[config.mk]
export PLATFORM = ihp-sg13g2
export DESIGN_NAME = seq_alu
export DESIGN_NICKNAME = d
export VERILOG_FILES = /design/src/rtl/seq_alu_pkg.sv /design/src/rtl/seq_alu_iter.sv /design/src/rtl/seq_alu.sv
export SDC_FILE = /design/constraint.sdc
export NUM_CORES = 1
export LEC_CHECK = 0
export CAP_MARGIN = 20
export CORE_AREA = 22 22 324 327
export CTS_CLUSTER_SIZE = 4
export DETAILED_ROUTE_END_ITERATION = 10
export DIE_AREA = 0 0 346 349
export DONT_BUFFER_PORTS = 1
export HOLD_SLACK_MARGIN = 0.06
export PLACE_DENSITY = 0.73
export SETUP_SLACK_MARGIN = 0.02
export SYNTH_ARGS = -nofsm -noshare
export SYNTH_HDL_FRONTEND = slang
export SYNTH_HIERARCHICAL = 1
export SYNTH_SLANG_ARGS = --single-unit
export TNS_END_PERCENT = 30
[constraint.sdc]
create_clock -name clk -period 3.99 [get_ports clk]
set_clock_uncertainty 0.1 [all_clocks]
set_input_delay 0.399 -clock clk [delete_from_list [all_inputs] [get_ports clk]]
set_output_delay 0.399 -clock clk [all_outputs]
set_load 0.01 [all_outputs]
[src/rtl/seq_alu_pkg.sv]
// Shared definitions for the sequential ALU: opcode values, FSM state
// encoding and flag bit positions.
package seq_alu_pkg;

    localparam int OP_ADD  = 0;
    localparam int OP_SUB  = 1;
    localparam int OP_AND  = 2;
    localparam int OP_OR   = 3;
    localparam int OP_XOR  = 4;
    localparam int OP_NOR  = 5;
    localparam int OP_SLL  = 6;
    localparam int OP_SRL  = 7;
    localparam int OP_SRA  = 8;
    localparam int OP_SLT  = 9;
    localparam int OP_SLTU = 10;
    localparam int OP_MULU = 11;
    localparam int OP_MULS = 12;
    localparam int OP_DIVU = 13;
    localparam int OP_ROTL = 14;
    localparam int OP_LAST = 14;

    typedef enum logic [2:0] {
        S_IDLE = 3'd0,
        S_EXEC = 3'd1,
        S_MUL  = 3'd2,
        S_DIV  = 3'd3,
        S_DONE = 3'd4
    } state_t;

    localparam int FLAG_ZERO  = 0;
    localparam int FLAG_CARRY = 1;
    localparam int FLAG_OVF   = 2;
    localparam int FLAG_ERR   = 3;
    localparam int FLAG_N     = 4;

endpackage

[src/rtl/seq_alu_iter.sv]
// Iterative datapath shared by unsigned shift-add multiply (mode=0) and
// restoring divide (mode=1). One bit per cycle, WIDTH cycles after start.
// Multiply: acc starts as {0, x}, y is the multiplicand; acc ends as x*y.
// Divide:   acc starts as {0, x}, y is the divisor; acc ends as {rem, quot}.
module seq_alu_iter
    import seq_alu_pkg::*;
#(
    parameter int WIDTH = 32,
    parameter int SHW   = $clog2(WIDTH)
) (
    input  logic                 clk,
    input  logic                 rst_n,
    input  logic                 start,
    input  logic                 mode,
    input  logic [WIDTH-1:0]     x,
    input  logic [WIDTH-1:0]     y,
    output logic                 busy,
    output logic                 done,
    output logic [2*WIDTH-1:0]   acc
);

    localparam logic [SHW:0] CNT_LAST = (SHW+1)'(WIDTH);

    logic [SHW:0]         cnt;
    logic                 run;
    logic                 mode_q;
    logic [WIDTH-1:0]     y_q;
    logic [WIDTH:0]       mul_sum;
    logic [WIDTH:0]       rem_sh;
    logic [WIDTH:0]       rem_new;
    logic                 ge;
    logic [2*WIDTH-1:0]   acc_next;

    assign busy = run && (cnt != CNT_LAST);
    assign done = run && (cnt == CNT_LAST);

    // One step of either algorithm, selected by the latched mode.
    always_comb begin
        mul_sum  = {1'b0, acc[2*WIDTH-1:WIDTH]} + (acc[0] ? {1'b0, y_q} : '0);
        rem_sh   = {acc[2*WIDTH-1:WIDTH], acc[WIDTH-1]};
        ge       = (rem_sh >= {1'b0, y_q});
        rem_new  = ge ? (rem_sh - {1'b0, y_q}) : rem_sh;
        if (mode_q) begin
            acc_next = {rem_new[WIDTH-1:0], acc[WIDTH-2:0], ge};
        end else begin
            acc_next = {mul_sum, acc[WIDTH-1:1]};
        end
    end

    // Control: run flag and iteration counter, cleared on start and by reset.
    always_ff @(posedge clk) begin
        if (!rst_n) begin
            run <= 1'b0;
            cnt <= '0;
        end else if (start) begin
            run <= 1'b1;
            cnt <= '0;
        end else if (busy) begin
            cnt <= cnt + 1'b1;
        end else if (done) begin
            run <= 1'b0;
        end
    end

    // Datapath: load operands on start, then advance one bit per cycle.
    always_ff @(posedge clk) begin
        if (start) begin
            acc    <= {{WIDTH{1'b0}}, x};
            y_q    <= y;
            mode_q <= mode;
        end else if (busy) begin
            acc    <= acc_next;
        end
    end

endmodule

[src/rtl/seq_alu.sv]
// Multi-cycle ALU with valid/ready handshakes and status flags.
// Single-cycle ops go through EXEC; MULU/MULS and DIVU use seq_alu_iter.
// Build option SEQ_ALU_FAST_MUL_EN: multiplies use a combinational
// multiplier through EXEC instead of the iterative datapath.
module seq_alu
    import seq_alu_pkg::*;
#(
    parameter int WIDTH = 32,
    parameter int OPW   = 5,
    parameter int SHW   = $clog2(WIDTH)
) (
    input  logic                 clk,
    input  logic                 rst_n,
    input  logic                 in_valid,
    output logic                 in_ready,
    input  logic [WIDTH-1:0]     a,
    input  logic [WIDTH-1:0]     b,
    input  logic [OPW-1:0]       op,
    output logic                 out_valid,
    input  logic                 out_ready,
    output logic [2*WIDTH-1:0]   result,
    output logic                 flag_zero,
    output logic                 flag_carry,
    output logic                 flag_ovf,
    output logic                 flag_err
);

    state_t                    state, state_next;
    logic                      accept;
    logic [WIDTH-1:0]          a_q, b_q;
    logic [OPW-1:0]            op_q;
    logic signed [WIDTH-1:0]   a_s, b_s;
    logic [31:0]               op_cur, op_new;
    logic [SHW-1:0]            sh;
    logic [WIDTH:0]            sum;
    logic [WIDTH-1:0]          diff;
    logic [2*WIDTH-1:0]        rot;
    logic [WIDTH-1:0]          lo, hi;
    logic [FLAG_N-1:0]         exec_flags, iter_flags, flags_q;
    logic [2*WIDTH-1:0]        iter_acc, iter_res;
    logic                      iter_start, iter_mode, iter_busy, iter_done;
    logic [WIDTH-1:0]          iter_x, iter_y;

    assign op_cur = 32'(op_q);
    assign op_new = 32'(op);
    assign a_s    = a_q;
    assign b_s    = b_q;
    assign sh     = b_q[SHW-1:0];

    assign out_valid  = (state == S_DONE);
    assign flag_zero  = flags_q[FLAG_ZERO];
    assign flag_carry = flags_q[FLAG_CARRY];
    assign flag_ovf   = flags_q[FLAG_OVF];
    assign flag_err   = flags_q[FLAG_ERR];

    // Where a freshly accepted opcode goes; divide by zero is resolved in EXEC.
    function automatic state_t dispatch(input logic [31:0] opc, input logic b_zero);
        if (opc == OP_DIVU && !b_zero) return S_DIV;
`ifndef SEQ_ALU_FAST_MUL_EN
        if (opc == OP_MULU || opc == OP_MULS) return S_MUL;
`endif
        return S_EXEC;
    endfunction

    // Unsigned magnitude of an operand, two's-complement negated when signed and negative.
    function automatic logic [WIDTH-1:0] magnitude(input logic [WIDTH-1:0] v, input logic is_signed);
        return (is_signed && v[WIDTH-1]) ? -v : v;
    endfunction

    // State register; reset discards any operation in flight.
    always_ff @(posedge clk) begin
        if (!rst_n) begin
            state <= S_IDLE;
        end else begin
            state <= state_next;
        end
    end

    // Handshake and next-state logic; in_ready is held low during reset.
    always_comb begin
        state_next = state;
        in_ready   = 1'b0;
        case (state)
            S_IDLE:  in_ready = 1'b1;
            S_DONE:  in_ready = out_ready;
            default: in_ready = 1'b0;
        endcase
        in_ready = in_ready && rst_n;
        accept   = in_valid && in_ready;
        case (state)
            S_IDLE: if (accept) state_next = dispatch(op_new, b == '0);
            S_EXEC: state_next = S_DONE;
            S_MUL, S_DIV: if (!iter_busy) state_next = S_DONE;
            S_DONE: begin
                if (accept) begin
                    state_next = dispatch(op_new, b == '0);
                end else if (out_ready) begin
                    state_next = S_IDLE;
                end
            end
            default: state_next = S_IDLE;
        endcase
    end

    // Operand capture on acceptance; later input changes cannot reach the datapath.
    always_ff @(posedge clk) begin
        if (accept) begin
            a_q  <= a;
            b_q  <= b;
            op_q <= op;
        end
    end

    // The iterative unit starts on the same edge that accepts the operation,
    // so it is fed from the live inputs rather than the operand registers.
    assign iter_start = accept && (state_next == S_MUL || state_next == S_DIV);
    assign iter_mode  = (state_next == S_DIV);
    assign iter_x     = iter_mode ? a : magnitude(b, op_new == OP_MULS);
    assign iter_y     = iter_mode ? b : magnitude(a, op_new == OP_MULS);

    seq_alu_iter #(
        .WIDTH (WIDTH),
        .SHW   (SHW)
    ) u_iter (
        .clk   (clk),
        .rst_n (rst_n),
        .start (iter_start),
        .mode  (iter_mode),
        .x     (iter_x),
        .y     (iter_y),
        .busy  (iter_busy),
        .done  (iter_done),
        .acc   (iter_acc)
    );

    // Final iterative result: signed multiply restores the product sign.
    always_comb begin
        iter_res = iter_acc;
        if (state == S_MUL && op_cur == OP_MULS && (a_q[WIDTH-1] ^ b_q[WIDTH-1])) begin
            iter_res = -iter_acc;
        end
        iter_flags            = '0;
        iter_flags[FLAG_ZERO] = (iter_res == '0);
    end

`ifdef SEQ_ALU_FAST_MUL_EN
    logic signed [2*WIDTH-1:0] a_wide, b_wide, prod;

    // Combinational multiply on sign- or zero-extended operands; low 2*WIDTH bits are exact.
    always_comb begin
        if (op_cur == OP_MULS) begin
            a_wide = {{WIDTH{a_q[WIDTH-1]}}, a_q};
            b_wide = {{WIDTH{b_q[WIDTH-1]}}, b_q};
        end else begin
            a_wide = {{WIDTH{1'b0}}, a_q};
            b_wide = {{WIDTH{1'b0}}, b_q};
        end
        prod = a_wide * b_wide;
    end
`endif

    // Single-cycle result and flags computed from the registered operands.
    always_comb begin
        lo         = '0;
        hi         = '0;
        exec_flags = '0;
        sum        = {1'b0, a_q} + {1'b0, b_q};
        diff       = a_q - b_q;
        rot        = {a_q, a_q} << sh;
        case (op_cur)
            OP_ADD: begin
                lo                     = sum[WIDTH-1:0];
                exec_flags[FLAG_CARRY] = sum[WIDTH];
                exec_flags[FLAG_OVF]   = (a_q[WIDTH-1] == b_q[WIDTH-1]) && (sum[WIDTH-1] != a_q[WIDTH-1]);
            end
            OP_SUB: begin
                lo                     = diff;
                exec_flags[FLAG_CARRY] = (a_q < b_q);
                exec_flags[FLAG_OVF]   = (a_q[WIDTH-1] != b_q[WIDTH-1]) && (diff[WIDTH-1] != a_q[WIDTH-1]);
            end
            OP_AND:  lo = a_q & b_q;
            OP_OR:   lo = a_q | b_q;
            OP_XOR:  lo = a_q ^ b_q;
            OP_NOR:  lo = ~(a_q | b_q);
            OP_SLL:  lo = a_q << sh;
            OP_SRL:  lo = a_q >> sh;
            OP_SRA:  lo = a_s >>> sh;
            OP_SLT:  lo = {{(WIDTH-1){1'b0}}, (a_s < b_s)};
            OP_SLTU: lo = {{(WIDTH-1){1'b0}}, (a_q < b_q)};
`ifdef SEQ_ALU_FAST_MUL_EN
            OP_MULU, OP_MULS: {hi, lo} = prod;
`endif
            OP_DIVU: begin
                // Only a zero divisor reaches EXEC.
                hi                   = a_q;
                lo                   = '1;
                exec_flags[FLAG_ERR] = 1'b1;
            end
            OP_ROTL: lo = rot[2*WIDTH-1:WIDTH];
            default: exec_flags[FLAG_ERR] = 1'b1;
        endcase
        exec_flags[FLAG_ZERO] = ({hi, lo} == '0);
    end

    // Result and flag registers, held through DONE until the consumer takes them.
    always_ff @(posedge clk) begin
        if (!rst_n) begin
            result  <= '0;
            flags_q <= '0;
        end else if (state == S_EXEC) begin
            result  <= {hi, lo};
            flags_q <= exec_flags;
        end else if ((state == S_MUL || state == S_DIV) && iter_done) begin
            result  <= iter_res;
            flags_q <= iter_flags;
        end
    end

endmodule

# Word-level counts from Yosys, hierarchy flattened
# Cells that the tools add are included.
# word_totals
reg_bits	244
mem_count	0
output_inout_bits	70
ram_bits	0
latchBits	0
rom_bits	0
# classes
n_shift	4
mul	0
mux	44
eq_ne	29
addsub	8
order_cmp	3
reduce_logical	29
div_mod_pow	0
bitwise	6
# op_table
op	count
case mux 32 bit (13 select lines)	1
2-to-1 mux 32 bit	9
2-to-1 mux 64 bit	4
zero test 64 bit	2
adder 32 x 32 -> 33 bit	2
zero test 32 bit	2
< comparator 32 bit	2
negation 32 bit	2
negation 64 bit	1
left shift 64 x 5 -> 64 bit	1
subtractor 32 bit	2
== test 5 x 4 -> 1 bit (second input constant)	9
greater-or-equal comparator 33 x 32 -> 1 bit	1
AND 32 bit	1
NOT 32 bit	1
OR 32 bit	1
left shift 32 x 5 -> 32 bit	1
>> shifter 32 x 5 -> 32 bit	1
>>> shifter 32 x 5 -> 32 bit	1
XOR 32 bit	1
2-to-1 mux 3 bit	10
== test 5 x 3 -> 1 bit (second input constant)	4
2-to-1 mux 1 bit	15
logical AND 1 bit	13
24 further kinds	36

# Longest topological paths before layout
# Gate-level depths: netlist (run 1).
# logic_depth
depth_word	18
mapped_depth	22
mapped_depth_nobuf	17

# Cells and area by module
# Netlist (run 1), hierarchy kept.
# modules_own_cells
module	area_per_inst_um2	cells_each	seq_area_each_um2	n_inst
seq_alu	36348.3	2973	6858.4	1
seq_alu_iter	17985.1	1446	5094.8	1

# Worst setup path after synthesis (run 1)
# No wires, ideal clock.
# synth_path
path_type	in2reg
start	in b[1]
end	reg u_iter.mode_q
path_buffers	7
arrival_time_ps	2749
slack_ps	1011
cell_stages	20
setup_time_ps	130
t_required_ps	3760
cell_sequence	buf_8 > nor4_2 > and4_1 > buf_2 > and4_1 > buf_2 > nand4_1 > nor4_2 > nand2b_2 > nor4_2 > nor2b_2 > nand3b_1 > buf_2 > nand2b_2 > a21oi_1 > nor2_1 > buf_1 > buf_1 > buf_1 > o21ai_1
# synth_between
elab_chain_len	12
word_cells_on_any_way	16
# synth_rtl
item	line	text
start, declared	seq_alu.sv:17	input logic [WIDTH-1:0] b,
zero test 32 bit *	seq_alu.sv:91, seq_alu.sv:96	
zero test 1 bit *	seq_alu.sv:58	if (opc == OP_DIVU && !b_zero) return S_DIV;
logical AND 1 bit *	seq_alu.sv:58	
2-to-1 mux 1 bit *	seq_alu.sv:58	
2-to-1 mux 1 bit *	seq_alu.sv:91, seq_alu.sv:95	
2-to-1 mux 1 bit	seq_alu.sv:90	case (state)
2-to-1 mux 3 bit	seq_alu.sv:60	if (opc == OP_MULU || opc == OP_MULS) return S_MUL;
2-to-1 mux 3 bit (on tied branches)	seq_alu.sv:95, seq_alu.sv:91	
case mux 3 bit (4 select lines) *	seq_alu.sv:90	
== test 3 x 2 -> 1 bit	seq_alu.sv:116	assign iter_start = accept && (state_next == S_MUL || state_next == S_DIV);
logical OR 1 bit *	seq_alu.sv:116	
logical AND 1 bit *	seq_alu.sv:116	
named net iter_start	seq_alu.sv:41	logic iter_start, iter_mode, iter_busy, iter_done;
end signal, assigned	seq_alu_iter.sv:70	mode_q <= mode;
end, declared	seq_alu_iter.sv:26	logic mode_q;
# Mark *: on every way through the listed nets, which the timed path passes. The rest lies on a longest branch. The select of a mux whose other input is x is not followed.
# A chain may end at the register's enable or synchronous reset.

# Final worst setup path (run 1)
# layout_path
start	reg b_q[0]
end	reg flags_q[0]
# layout_between
elab_chain_len	5
word_cells_on_any_way	15
# layout_rtl
item	line	text
start, declared	seq_alu.sv:30	logic [WIDTH-1:0] a_q, b_q;
start signal, assigned	seq_alu.sv:109	b_q <= b;
branches (longest 2 deep; another with subtractor 32 bit)	--	
case mux 32 bit (13 select lines) *	seq_alu.sv:170	case (op_cur)
zero test 64 bit *	seq_alu.sv:202	exec_flags[FLAG_ZERO] = ({hi, lo} == '0);
2-to-1 mux 4 bit *	seq_alu.sv:210	end else if (state == S_EXEC) begin
end signal, assigned	seq_alu.sv:212	flags_q <= exec_flags;
end signal, assigned	seq_alu.sv:215	flags_q <= iter_flags;
end, declared	seq_alu.sv:39	logic [FLAG_N-1:0] exec_flags, iter_flags, flags_q;
# Mark *: on every way between the ends.

==> flow_summary.toml, run 1 <==
[run_status]
run_status = "complete, but fails checks"
failed_checks = "max-fanout violations"

[flow_run]
drv.max_cap_violation_count = 0

[setup_path]
critical_path.top_delay_family = "simple AND/OR/NAND/NOR gates"
cp_slowest_cell = "sg13g2_nor4_1"
critPathCaptureType = "register"
timing_worst_setup_path_type = "reg -> reg"
critical-path-max-stage-delay_ns = 0.32
critical_path_arrival_ns = 3.68
critical_path_buf_inv_count = 4
worst-endpoint-required_ns = 4.11
crit_path_max_fanout = 8
crit_chain = "buf_2 > buf_2 > buf_1 > mux2_1 > mux4_1 > nand2_1 > a21oi_1 > nor4_1 > a21oi_1 > a221oi_1 > nand4_1 > nor4_1 > buf_1 > and4_1 > and4_1 > nand4_1 > nor4_1 > a21o_1"
worstSetupStartpointType = "register"
cell_occurring_most_often_along_the_worst_timing_path = "sg13g2_nor4_1"

[die]
num_io_pins = 143
number_of_tapcells = 0
start_util_pct = 59.5
core_region_area_mm2 = 0.0913
die_area_mm2 = 0.121
die_width_um = 346
rows = 80
floorplan.die.height_um = 349

[timing]
setup_viol = 0
tns_ns = 0
max_fanout_violation_count = 1
rsz0062_at_grt = "no"
final_period_minus_worst_setup_slack_ns = 3.56
transition_time_at_the_pin_with_the_least_slew_margin_ns = 0.918
maxSlewHeadroom_pct = 63.4
maxClockFrequency_mhz = 281
final_hold_violating_endpoints = 0
layout_worst_path_cycle_share_pct = 89.2
slew_viol_final = 0

[layout]
num-nets-final = 4781
drive_above_1_share_pct = 3.21
diodes = 0
layout.cells.non_filler = 4709
syn_to_final_growth_pct = 8.21
layout_common_cells = "512 x sg13g2_nand2_1, 498 x sg13g2_o21ai_1, 479 x sg13g2_buf_1"
final_area_mm2 = 0.0588
mostFrequentLayoutCell = "sg13g2_nand2_1"

[placement]
place_congestion = 0.706
port-buffer-count = 0
detailed_place_hpwl_mm = 137
place_area_mm2 = 0.0548
placed_cells = 4607

[clock_network]
cts.repair_timing.setup_buffer_count = 0
clkLatencyLatePin_ns = 0.33
clock_sinks = 244
cts_root_buffer = "sg13g2_buf_16"
ctsHtreeMaxLevel = 4
cts.clk_slew.worst_paths_ns = 0.03
numCtsBuffers = 78
total_of_cells_resized_after_clock_tree_synthesis = 0
cts_tree = "built"
cts-hold-fix-buffers = 11
clock_tree.buffer_depth = 3

[grt]
grt_first_pass_wirelength_mm = 240
grt_use_total_pct = 17.4
initial_antenna_violation_count = 0
overflow = 0
grt_max_degree = 21
first_global_vias = 31200

[drt]
detail-route-antenna-nets = 0
drt-wirelength-per-cell_um = 35.4
drt_drc_violations_left = 0
routed-via-count = 34500
via_density_per_instance = 7.32
firstDrtPassIters = 5
wl_mm = 167
drt-initial-drc-count = 3644

[power]
design_power_total_mw = 15.8
internal-power_mw = 9.70
powerDensity_mw_per_mm2 = 269
worst_voltage_drop_across_the_vdd_grid_mv = 7.66
p_leak_nw = 2300
pwr-share-comb_pct = 45.4
power_switching_mw = 6.12
clock_network_power_share_pct = 25.3
sequentialPowerShare_pct = 29.2
netSwitchingFraction_pct = 38.7

[logic_synthesis]
ys_dominant_reg_cell = "sg13g2_dfrbpq_1"
yosys.cell_types.count = 43
syn-instance-count = 4419
synth_top_cell_by_area = "sg13g2_dfrbpq_1"
synthDominantCellAreaShare_pct = 22.0
synth-seq-area-share_pct = 22.0
syn-cell-area_mm2 = 0.0543
yosys_register_bits = 244
post_synth_main_area_contributors = "sg13g2_dfrbpq_1 22%, sg13g2_o21ai_1 8.3%, sg13g2_a21oi_1 6.9%"
post_synth.cell_area_avg_um2 = 12.3
ys_warn_count = 4

[min_path]
min_path_type = "in -> reg"
==> metrics by stage <==
step,hold WS (ns),setup WS (ns),util (%)
floorplan,0.192,1.01,-
global placement,0.219,0.568,60.0
detailed placement,0.218,0.556,60.0
CTS,0.0689,0.607,64.3
global route,0.0602,0.327,64.4
finish,0.108,0.430,64.4
==> cells in the mapped netlist (51+ instances only) <==
| cell | instances |
|---|---|
| sg13g2_mux2_1 | 183 |
| sg13g2_nor3_1 | 128 |
| sg13g2_nor2_1 | 423 |
| sg13g2_buf_1 | 412 |
| sg13g2_nand2b_1 | 95 |
| sg13g2_nand4_1 | 51 |
| sg13g2_a21oi_1 | 415 |
| sg13g2_nand2_1 | 512 |
| sg13g2_inv_1 | 144 |
| sg13g2_mux4_1 | 57 |
| sg13g2_xor2_1 | 103 |
| sg13g2_nor2b_1 | 81 |
| sg13g2_xnor2_1 | 187 |
| sg13g2_buf_2 | 82 |
| sg13g2_o21ai_1 | 498 |
| sg13g2_dfrbpq_1 | 244 |
| sg13g2_nand3_1 | 124 |
| sg13g2_a22oi_1 | 112 |
| sg13g2_and2_1 | 106 |
| sg13g2_a221oi_1 | 100 |
| sg13g2_a21o_1 | 64 |
==> cell families (layout without fill, tap and decap cells) <==
kind of cell           Yosys count  count (layout)  synth area share, %
AO/OA/AOI/OAI                 1201            1201                 22.0
XOR/XNOR                       290             290                 7.75
buffers and inverters          701             749                 10.7
flip-flops                     244             244                 22.0
multiplexers                   240             240                 10.1
other                            2             244               0.0267
AND/OR/NAND/NOR               1741            1741                 27.5
==> worst register-to-register path, delay by kind of cell (launching register included) <==
kind	cells	stage delay [ns]
flip-flops	1	0.22
AND/OR/NAND/NOR	8	1.46
AO/OA/AOI/OAI	4	0.54
buffers and inverters	4	0.70
multiplexers	2	0.44
==> final timing paths <==
path | start | endpoint | slack (ns) | cells past startpoint
worst max register to register | b_q[0] | flags_q[0] | 0.43 | 18
worst min-delay path | op[2] | op_q[2] | 0.11 | 1
worst max-delay path | b_q[0] | flags_q[0] | 0.43 | 18
worst min register to register | flags_q[2] | flags_q[2] | 0.23 | 2
==> area by class of cell <==
cell class                      instances  area [um^2]
Inverter                              146          798
Fill cell                            5024        32500
Tie cell                              244         1770
Multi-Input combinational cell       3472        36600
Clock buffer                           81         3670
Timing Repair Buffer                  522         4020
Sequential cell                       244        12000
==> state kept, by name, summed over array words and instances (netlist names) <==
register,cells
state,3
op_q,5
u_iter/mode_q,1
a_q,32
u_iter/acc,64
u_iter/y_q,32
u_iter/cnt,6
u_iter/run,1
flags_q,4
b_q,32
result,64
==> routing by layer <==
metal	vias up	routed length, um	GRT usage [%]
Metal1	15800	-	-
Metal2	15800	70500	40.8
Metal3	2634	68800	26.0
Metal4	218	25300	4.43
Metal5	-	2230	0.347
==> power by group through the flow <==
stage / logic, mW / registers, mW / clock network (mW)
2_1_floorplan: 5.58 / 4.24 / 0
3_3_place_gp: 6.84 / 4.62 / 0
5_1_grt: 7.72 / 4.69 / 4.13
6_report: 7.19 / 4.63 / 4.01
3_5_place_dp: 6.91 / 4.63 / 0
4_1_cts: 6.96 / 4.61 / 4.01
Note: power is estimated with default switching activity, not from simulation.
==> inputs of run 2 (changes only) <==
--- a/config.mk
+++ b/config.mk
@@ -6,13 +6,14 @@
 export NUM_CORES = 1
 export LEC_CHECK = 0
 export CAP_MARGIN = 20
-export CORE_AREA = 22 22 324 327
+export CORE_AREA = 22 22 298 356
 export CTS_CLUSTER_SIZE = 4
 export DETAILED_ROUTE_END_ITERATION = 10
-export DIE_AREA = 0 0 346 349
+export DIE_AREA = 0 0 320 378
 export DONT_BUFFER_PORTS = 1
 export HOLD_SLACK_MARGIN = 0.06
 export PLACE_DENSITY = 0.73
+export RECOVER_POWER = 100
 export SETUP_SLACK_MARGIN = 0.02
 export SYNTH_ARGS = -nofsm -noshare
 export SYNTH_HDL_FRONTEND = slang
==> run 2 against run 1 <==
Effect of this change:
- the run still ends with max-fanout violations unresolved
- worst hold slack better by 0.012 ns
- wire length fell by 0.39%
- first-iteration DRC count is 5.1% higher
- cell count is 0.72% higher
- sequential power barely moved
- flip-flop and latch count did not move
==> flow_summary.toml, run 2 (synthesis gave the netlist of run 1 again) <==
[die]
floorplan.die.height_um = 378
number_of_tapcells = 0
die_area_mm2 = 0.121
num_io_pins = 143
start_util_pct = 59.3
rows = 88
die_width_um = 320
core_region_area_mm2 = 0.0916

[layout]
final_area_mm2 = 0.0591
layout.core_utilization_pct = 64.4
drive_above_1_share_pct = 3.11
mostFrequentLayoutCell = "sg13g2_nand2_1"
syn_to_final_growth_pct = 8.68
layout_common_cells = "513 x sg13g2_nand2_1, 498 x sg13g2_o21ai_1, 480 x sg13g2_buf_1"
biggestRegsByFlops = "result: 64 flops, u_iter/acc: 64 flops"
num-nets-final = 4797
layout.cells.non_filler = 4743

[setup_path]
worst-endpoint-required_ns = 4.10
reg2reg_setup_slack_ns = 0.50
critical_path_arrival_ns = 3.60
crit_start = "u_iter/acc[31]"
worstSetupEndpoint = "flags_q[0]"
crit_path_max_fanout = 7
worstSetupStartpointType = "register"
critPathCaptureType = "register"
timing_worst_setup_path_type = "reg -> reg"
crit-reg2reg-launch = "u_iter/acc[31]"
worst_r2r_path_depth = 13
crit-reg2reg-capture = "flags_q[0]"

[placement]
detailed_place_hpwl_mm = 137
place_congestion = 0.740
preCtsSetupSlack_ns = 0.584
port-buffer-count = 0
place_area_mm2 = 0.0549
placed_cells = 4615

[timing]
final_period_minus_worst_setup_slack_ns = 3.49
layout_worst_path_cycle_share_pct = 87.5
final_hold_violating_endpoints = 0
maxClockFrequency_mhz = 287
transition_time_at_the_pin_with_the_least_slew_margin_ns = 0.840
layout_setup_ws_ns = 0.500
rsz0062_at_grt = "no"
slew_viol_final = 0
setup_viol = 0
timing.hold.ws_ns = 0.119
maxSlewHeadroom_pct = 66.5
tns_ns = 0
max_fanout_violation_count = 1

[grt]
grt_first_pass_wirelength_mm = 239
grt_max_degree = 22
grtUsagemetal3_pct = 24.6
groute.layer.metal2.usage_pct = 41.7
grt_busiest_layer = "Metal2"
grt_use_total_pct = 17.4
overflow = 0
grt_util_metal4_pct = 5.71
initial_antenna_violation_count = 0
first_global_vias = 30800

[drt]
drt_drc_violations_left = 0
drt-wirelength-per-cell_um = 35.0
via_density_per_instance = 7.29
firstDrtPassIters = 5
routed-via-count = 34600
detail-route-antenna-nets = 0
wl_mm = 166
drt-initial-drc-count = 3831

[power]
design_power_total_mw = 15.8
p_leak_nw = 2330
powerDensity_mw_per_mm2 = 268
worst_voltage_drop_across_the_vdd_grid_mv = 11.7

[clock_network]
cts_root_buffer = "sg13g2_buf_16"
cts_tree = "built"
cts.clk_slew.worst_paths_ns = 0.02
cts.repair_timing.setup_buffer_count = 0
ctsHtreeMaxLevel = 4
numCtsBuffers = 78
clkLatencyLatePin_ns = 0.33
clock_sinks = 244
clock_tree.buffer_depth = 3
total_of_cells_resized_after_clock_tree_synthesis = 0

[min_path]
min_path_type = "in -> reg"
min_from = "b[18]"

[run_status]
run_status = "complete, but fails checks"
failed_checks = "max-fanout violations"

[flow_run]
drv.max_cap_violation_count = 0
## run 2: worst min path at each step
stage / end / slack, ns / cells after the start
after floorplan: result[31] / 0.19 / 2
after global placement: b_q[14] / 0.21 / 1
after detailed placement: b_q[14] / 0.21 / 1
after CTS: b_q[18] / 0.06 / 1
after global routing: a_q[27] / 0.06 / 1
final: b_q[18] / 0.12 / 1
## run 2: what timing repair did
item                                    in CTS  in global routing
hold buffers                                23                  2
hold endpoints to repair                    42                  2
endpoints found under the setup margin       0                  0
## run 2: worst max-delay path, stage by stage, from the launching register on
cell and delay [ns]:
sg13g2_dfrbpq_1 0.25, sg13g2_buf_1 0.23, sg13g2_nor3_1 0.23, sg13g2_nand4_1 0.32
sg13g2_nor4_1 0.31, sg13g2_and4_1 0.27, sg13g2_nand3b_1 0.29, sg13g2_nor3_1 0.30
sg13g2_nand3_1 0.22, sg13g2_o21ai_1 0.23, sg13g2_a21oi_1 0.14, sg13g2_or4_1 0.23
sg13g2_o21ai_1 0.15, sg13g2_a21o_1 0.11
## run 2: routing by layer
metal	vias up	wire [um]
Metal1	15900	-
Metal3	2641	66100
Metal2	15900	71700
Metal5	-	868
Metal4	114	27500
## run 2: area by class of cell
class,count,area [um^2]
multi-input combinational,3472,36500
fill,4976,32600
sequential,244,12000
timing repair buffer,538,4260
clock buffer,81,3670
tie,244,1770
inverter,146,798
antenna,18,98.0
## run 2: where the power goes
part           internal (mW)  switching (mW)  total, mW
combinational           2.77            4.44       7.21
sequential              4.01           0.602       4.62
clock                   2.94            1.08       4.02
==> inputs of run 3 (changes only) <==
--- a/config.mk
+++ b/config.mk
@@ -13,7 +13,6 @@
 export DONT_BUFFER_PORTS = 1
 export HOLD_SLACK_MARGIN = 0.06
 export PLACE_DENSITY = 0.73
-export RECOVER_POWER = 100
 export SETUP_SLACK_MARGIN = 0.02
 export SYNTH_ARGS = -nofsm -noshare
 export SYNTH_HDL_FRONTEND = slang
==> run 3 against run 2 <==
Effect of this change:
- the flow still finishes with violations (max-fanout violations)
- worst setup slack improved by 0.019 ns
- wire length decreased by 0.11%
- critical endpoint unchanged
- highest routed layer unchanged
- fmax increased by 0.56%
==> flow_summary.toml, run 3 (synthesis gave the netlist of run 1 again) <==
[power]
design_power_total_mw = 15.9
powerDensity_mw_per_mm2 = 268
p_leak_nw = 2330
worst_voltage_drop_across_the_vdd_grid_mv = 12.6

[die]
die_area_mm2 = 0.121
floorplan.die.height_um = 378
num_io_pins = 143
start_util_pct = 59.3
die_width_um = 320
number_of_tapcells = 0
rows = 88
core_region_area_mm2 = 0.0916

[layout]
syn_to_final_growth_pct = 8.79
layout_common_cells = "512 x sg13g2_nand2_1, 498 x sg13g2_o21ai_1, 472 x sg13g2_buf_1"
layout.core_utilization_pct = 64.5
drive_above_1_share_pct = 3.53
num-nets-final = 4797
biggestRegsByFlops = "result: 64 flops, u_iter/acc: 64 flops"
mostFrequentLayoutCell = "sg13g2_nand2_1"

[grt]
grtUsagemetal3_pct = 24.6
groute.layer.metal2.usage_pct = 41.7
first_global_vias = 30800
initial_antenna_violation_count = 0
grt_max_degree = 22
grt_util_metal4_pct = 5.71
grt_busiest_layer = "Metal2"
grt_first_pass_wirelength_mm = 239
overflow = 0
grt_use_total_pct = 17.4

[placement]
detailed_place_hpwl_mm = 137
port-buffer-count = 0
place_congestion = 0.740

[clock_network]
cts_tree = "built"
cts_root_buffer = "sg13g2_buf_16"
cts.repair_timing.setup_buffer_count = 0
clkLatencyLatePin_ns = 0.33
numCtsBuffers = 78
clock_tree.buffer_depth = 3
ctsHtreeMaxLevel = 4
cts.clk_slew.worst_paths_ns = 0.02
clock_sinks = 244

[setup_path]
cp_slowest_cell = "sg13g2_nor4_1"
crit_path_max_fanout = 8
worst-endpoint-required_ns = 4.10
worstSetupStartpointType = "register"
cell_occurring_most_often_along_the_worst_timing_path = "sg13g2_buf_1"
timing_worst_setup_path_type = "reg -> reg"
critical_path_arrival_ns = 3.58
critPathCaptureType = "register"
crit_chain = "buf_1 > nand2b_1 > or2_1 > buf_1 > a21oi_1 > a21oi_1 > a22oi_1 > or4_1 > a221oi_1 > o21ai_1 > nor4_1 > buf_1 > and4_1 > and4_1 > nand4_1 > nor4_1 > a21o_1"
critical-path-max-stage-delay_ns = 0.29

[timing]
rsz0062_at_grt = "no"
maxClockFrequency_mhz = 288
layout_worst_path_cycle_share_pct = 87.0
slew_viol_final = 0
transition_time_at_the_pin_with_the_least_slew_margin_ns = 0.838
final_hold_violating_endpoints = 0
final_period_minus_worst_setup_slack_ns = 3.47
setup_viol = 0
maxSlewHeadroom_pct = 66.6
max_fanout_violation_count = 1
tns_ns = 0

[drt]
firstDrtPassIters = 7
detail-route-antenna-nets = 0
wl_mm = 166
via_density_per_instance = 7.29
routed-via-count = 34500
drt_drc_violations_left = 0
drt-initial-drc-count = 3771
drt-wirelength-per-cell_um = 35.1

[min_path]
min_path_type = "in -> reg"

[flow_run]
drv.max_cap_violation_count = 0

[run_status]
run_status = "complete, but fails checks"
failed_checks = "max-fanout violations"
==> run 3: what timing repair did <==
item	4_1_cts	5_1_grt
hold buffers	23	2
resized for setup	0	0
hold endpoints to repair	42	2
endpoints found under the setup margin	0	0
==> run 3: where the power goes <==
part | internal [mW] | switching (mW)
logic | 2.77 | 4.44
clock network | 2.94 | 1.09
registers | 4.01 | 0.600
==> run 3: final cells by class <==
type / instances / area (um^2)
Fill cell: 4972 / 32500
Clock buffer: 81 / 3670
Multi-Input combinational cell: 3472 / 36600
Tie cell: 244 / 1770
Antenna cell: 10 / 54.4
Inverter: 146 / 798
Sequential cell: 244 / 12000
Timing Repair Buffer: 538 / 4280
==> run 3: final timing paths <==
check                           startpoint         end  slack (ns)  cells after the start
worst min register to register     b_q[14]     b_q[14]        0.21                      1
worst min-delay path                 b[18]     b_q[18]        0.12                      1
worst max register to register     op_q[3]  flags_q[0]        0.52                     17
worst max-delay path               op_q[3]  flags_q[0]        0.52                     17
==> run 3: routing by layer <==
metal / vias up / routed length (um) / part of all wire [%]
Metal1: 15900 / - / -
Metal2: 15900 / 71300 / 43
Metal3: 2580 / 66200 / 40
Metal4: 137 / 27600 / 17
Metal5: - / 897 / 0.54
==> run 3: critical path, delay by kind of cell (launching register included) <==
kind | cells | cell delay (ns)
AOI/OAI and AO/OA | 6 | 0.96
and+or+nand+nor | 8 | 1.58
DFF | 1 | 0.20
buffers and inverters | 3 | 0.50
==> run 3: metrics by stage <==
stage / hold slack, ns / setup WS (ns) / instances / instance area [um^2]
finish: 0.118 / 0.519 / 4735 / 59100
floorplan: 0.192 / 1.01 / 4661 / 56100
CTS: 0.0609 / 0.684 / 4719 / 59000
global placement: 0.208 / 0.651 / 4614 / 54900
detailed placement: 0.210 / 0.584 / 4615 / 54900
global route: 0.0608 / 0.421 / 4725 / 59100
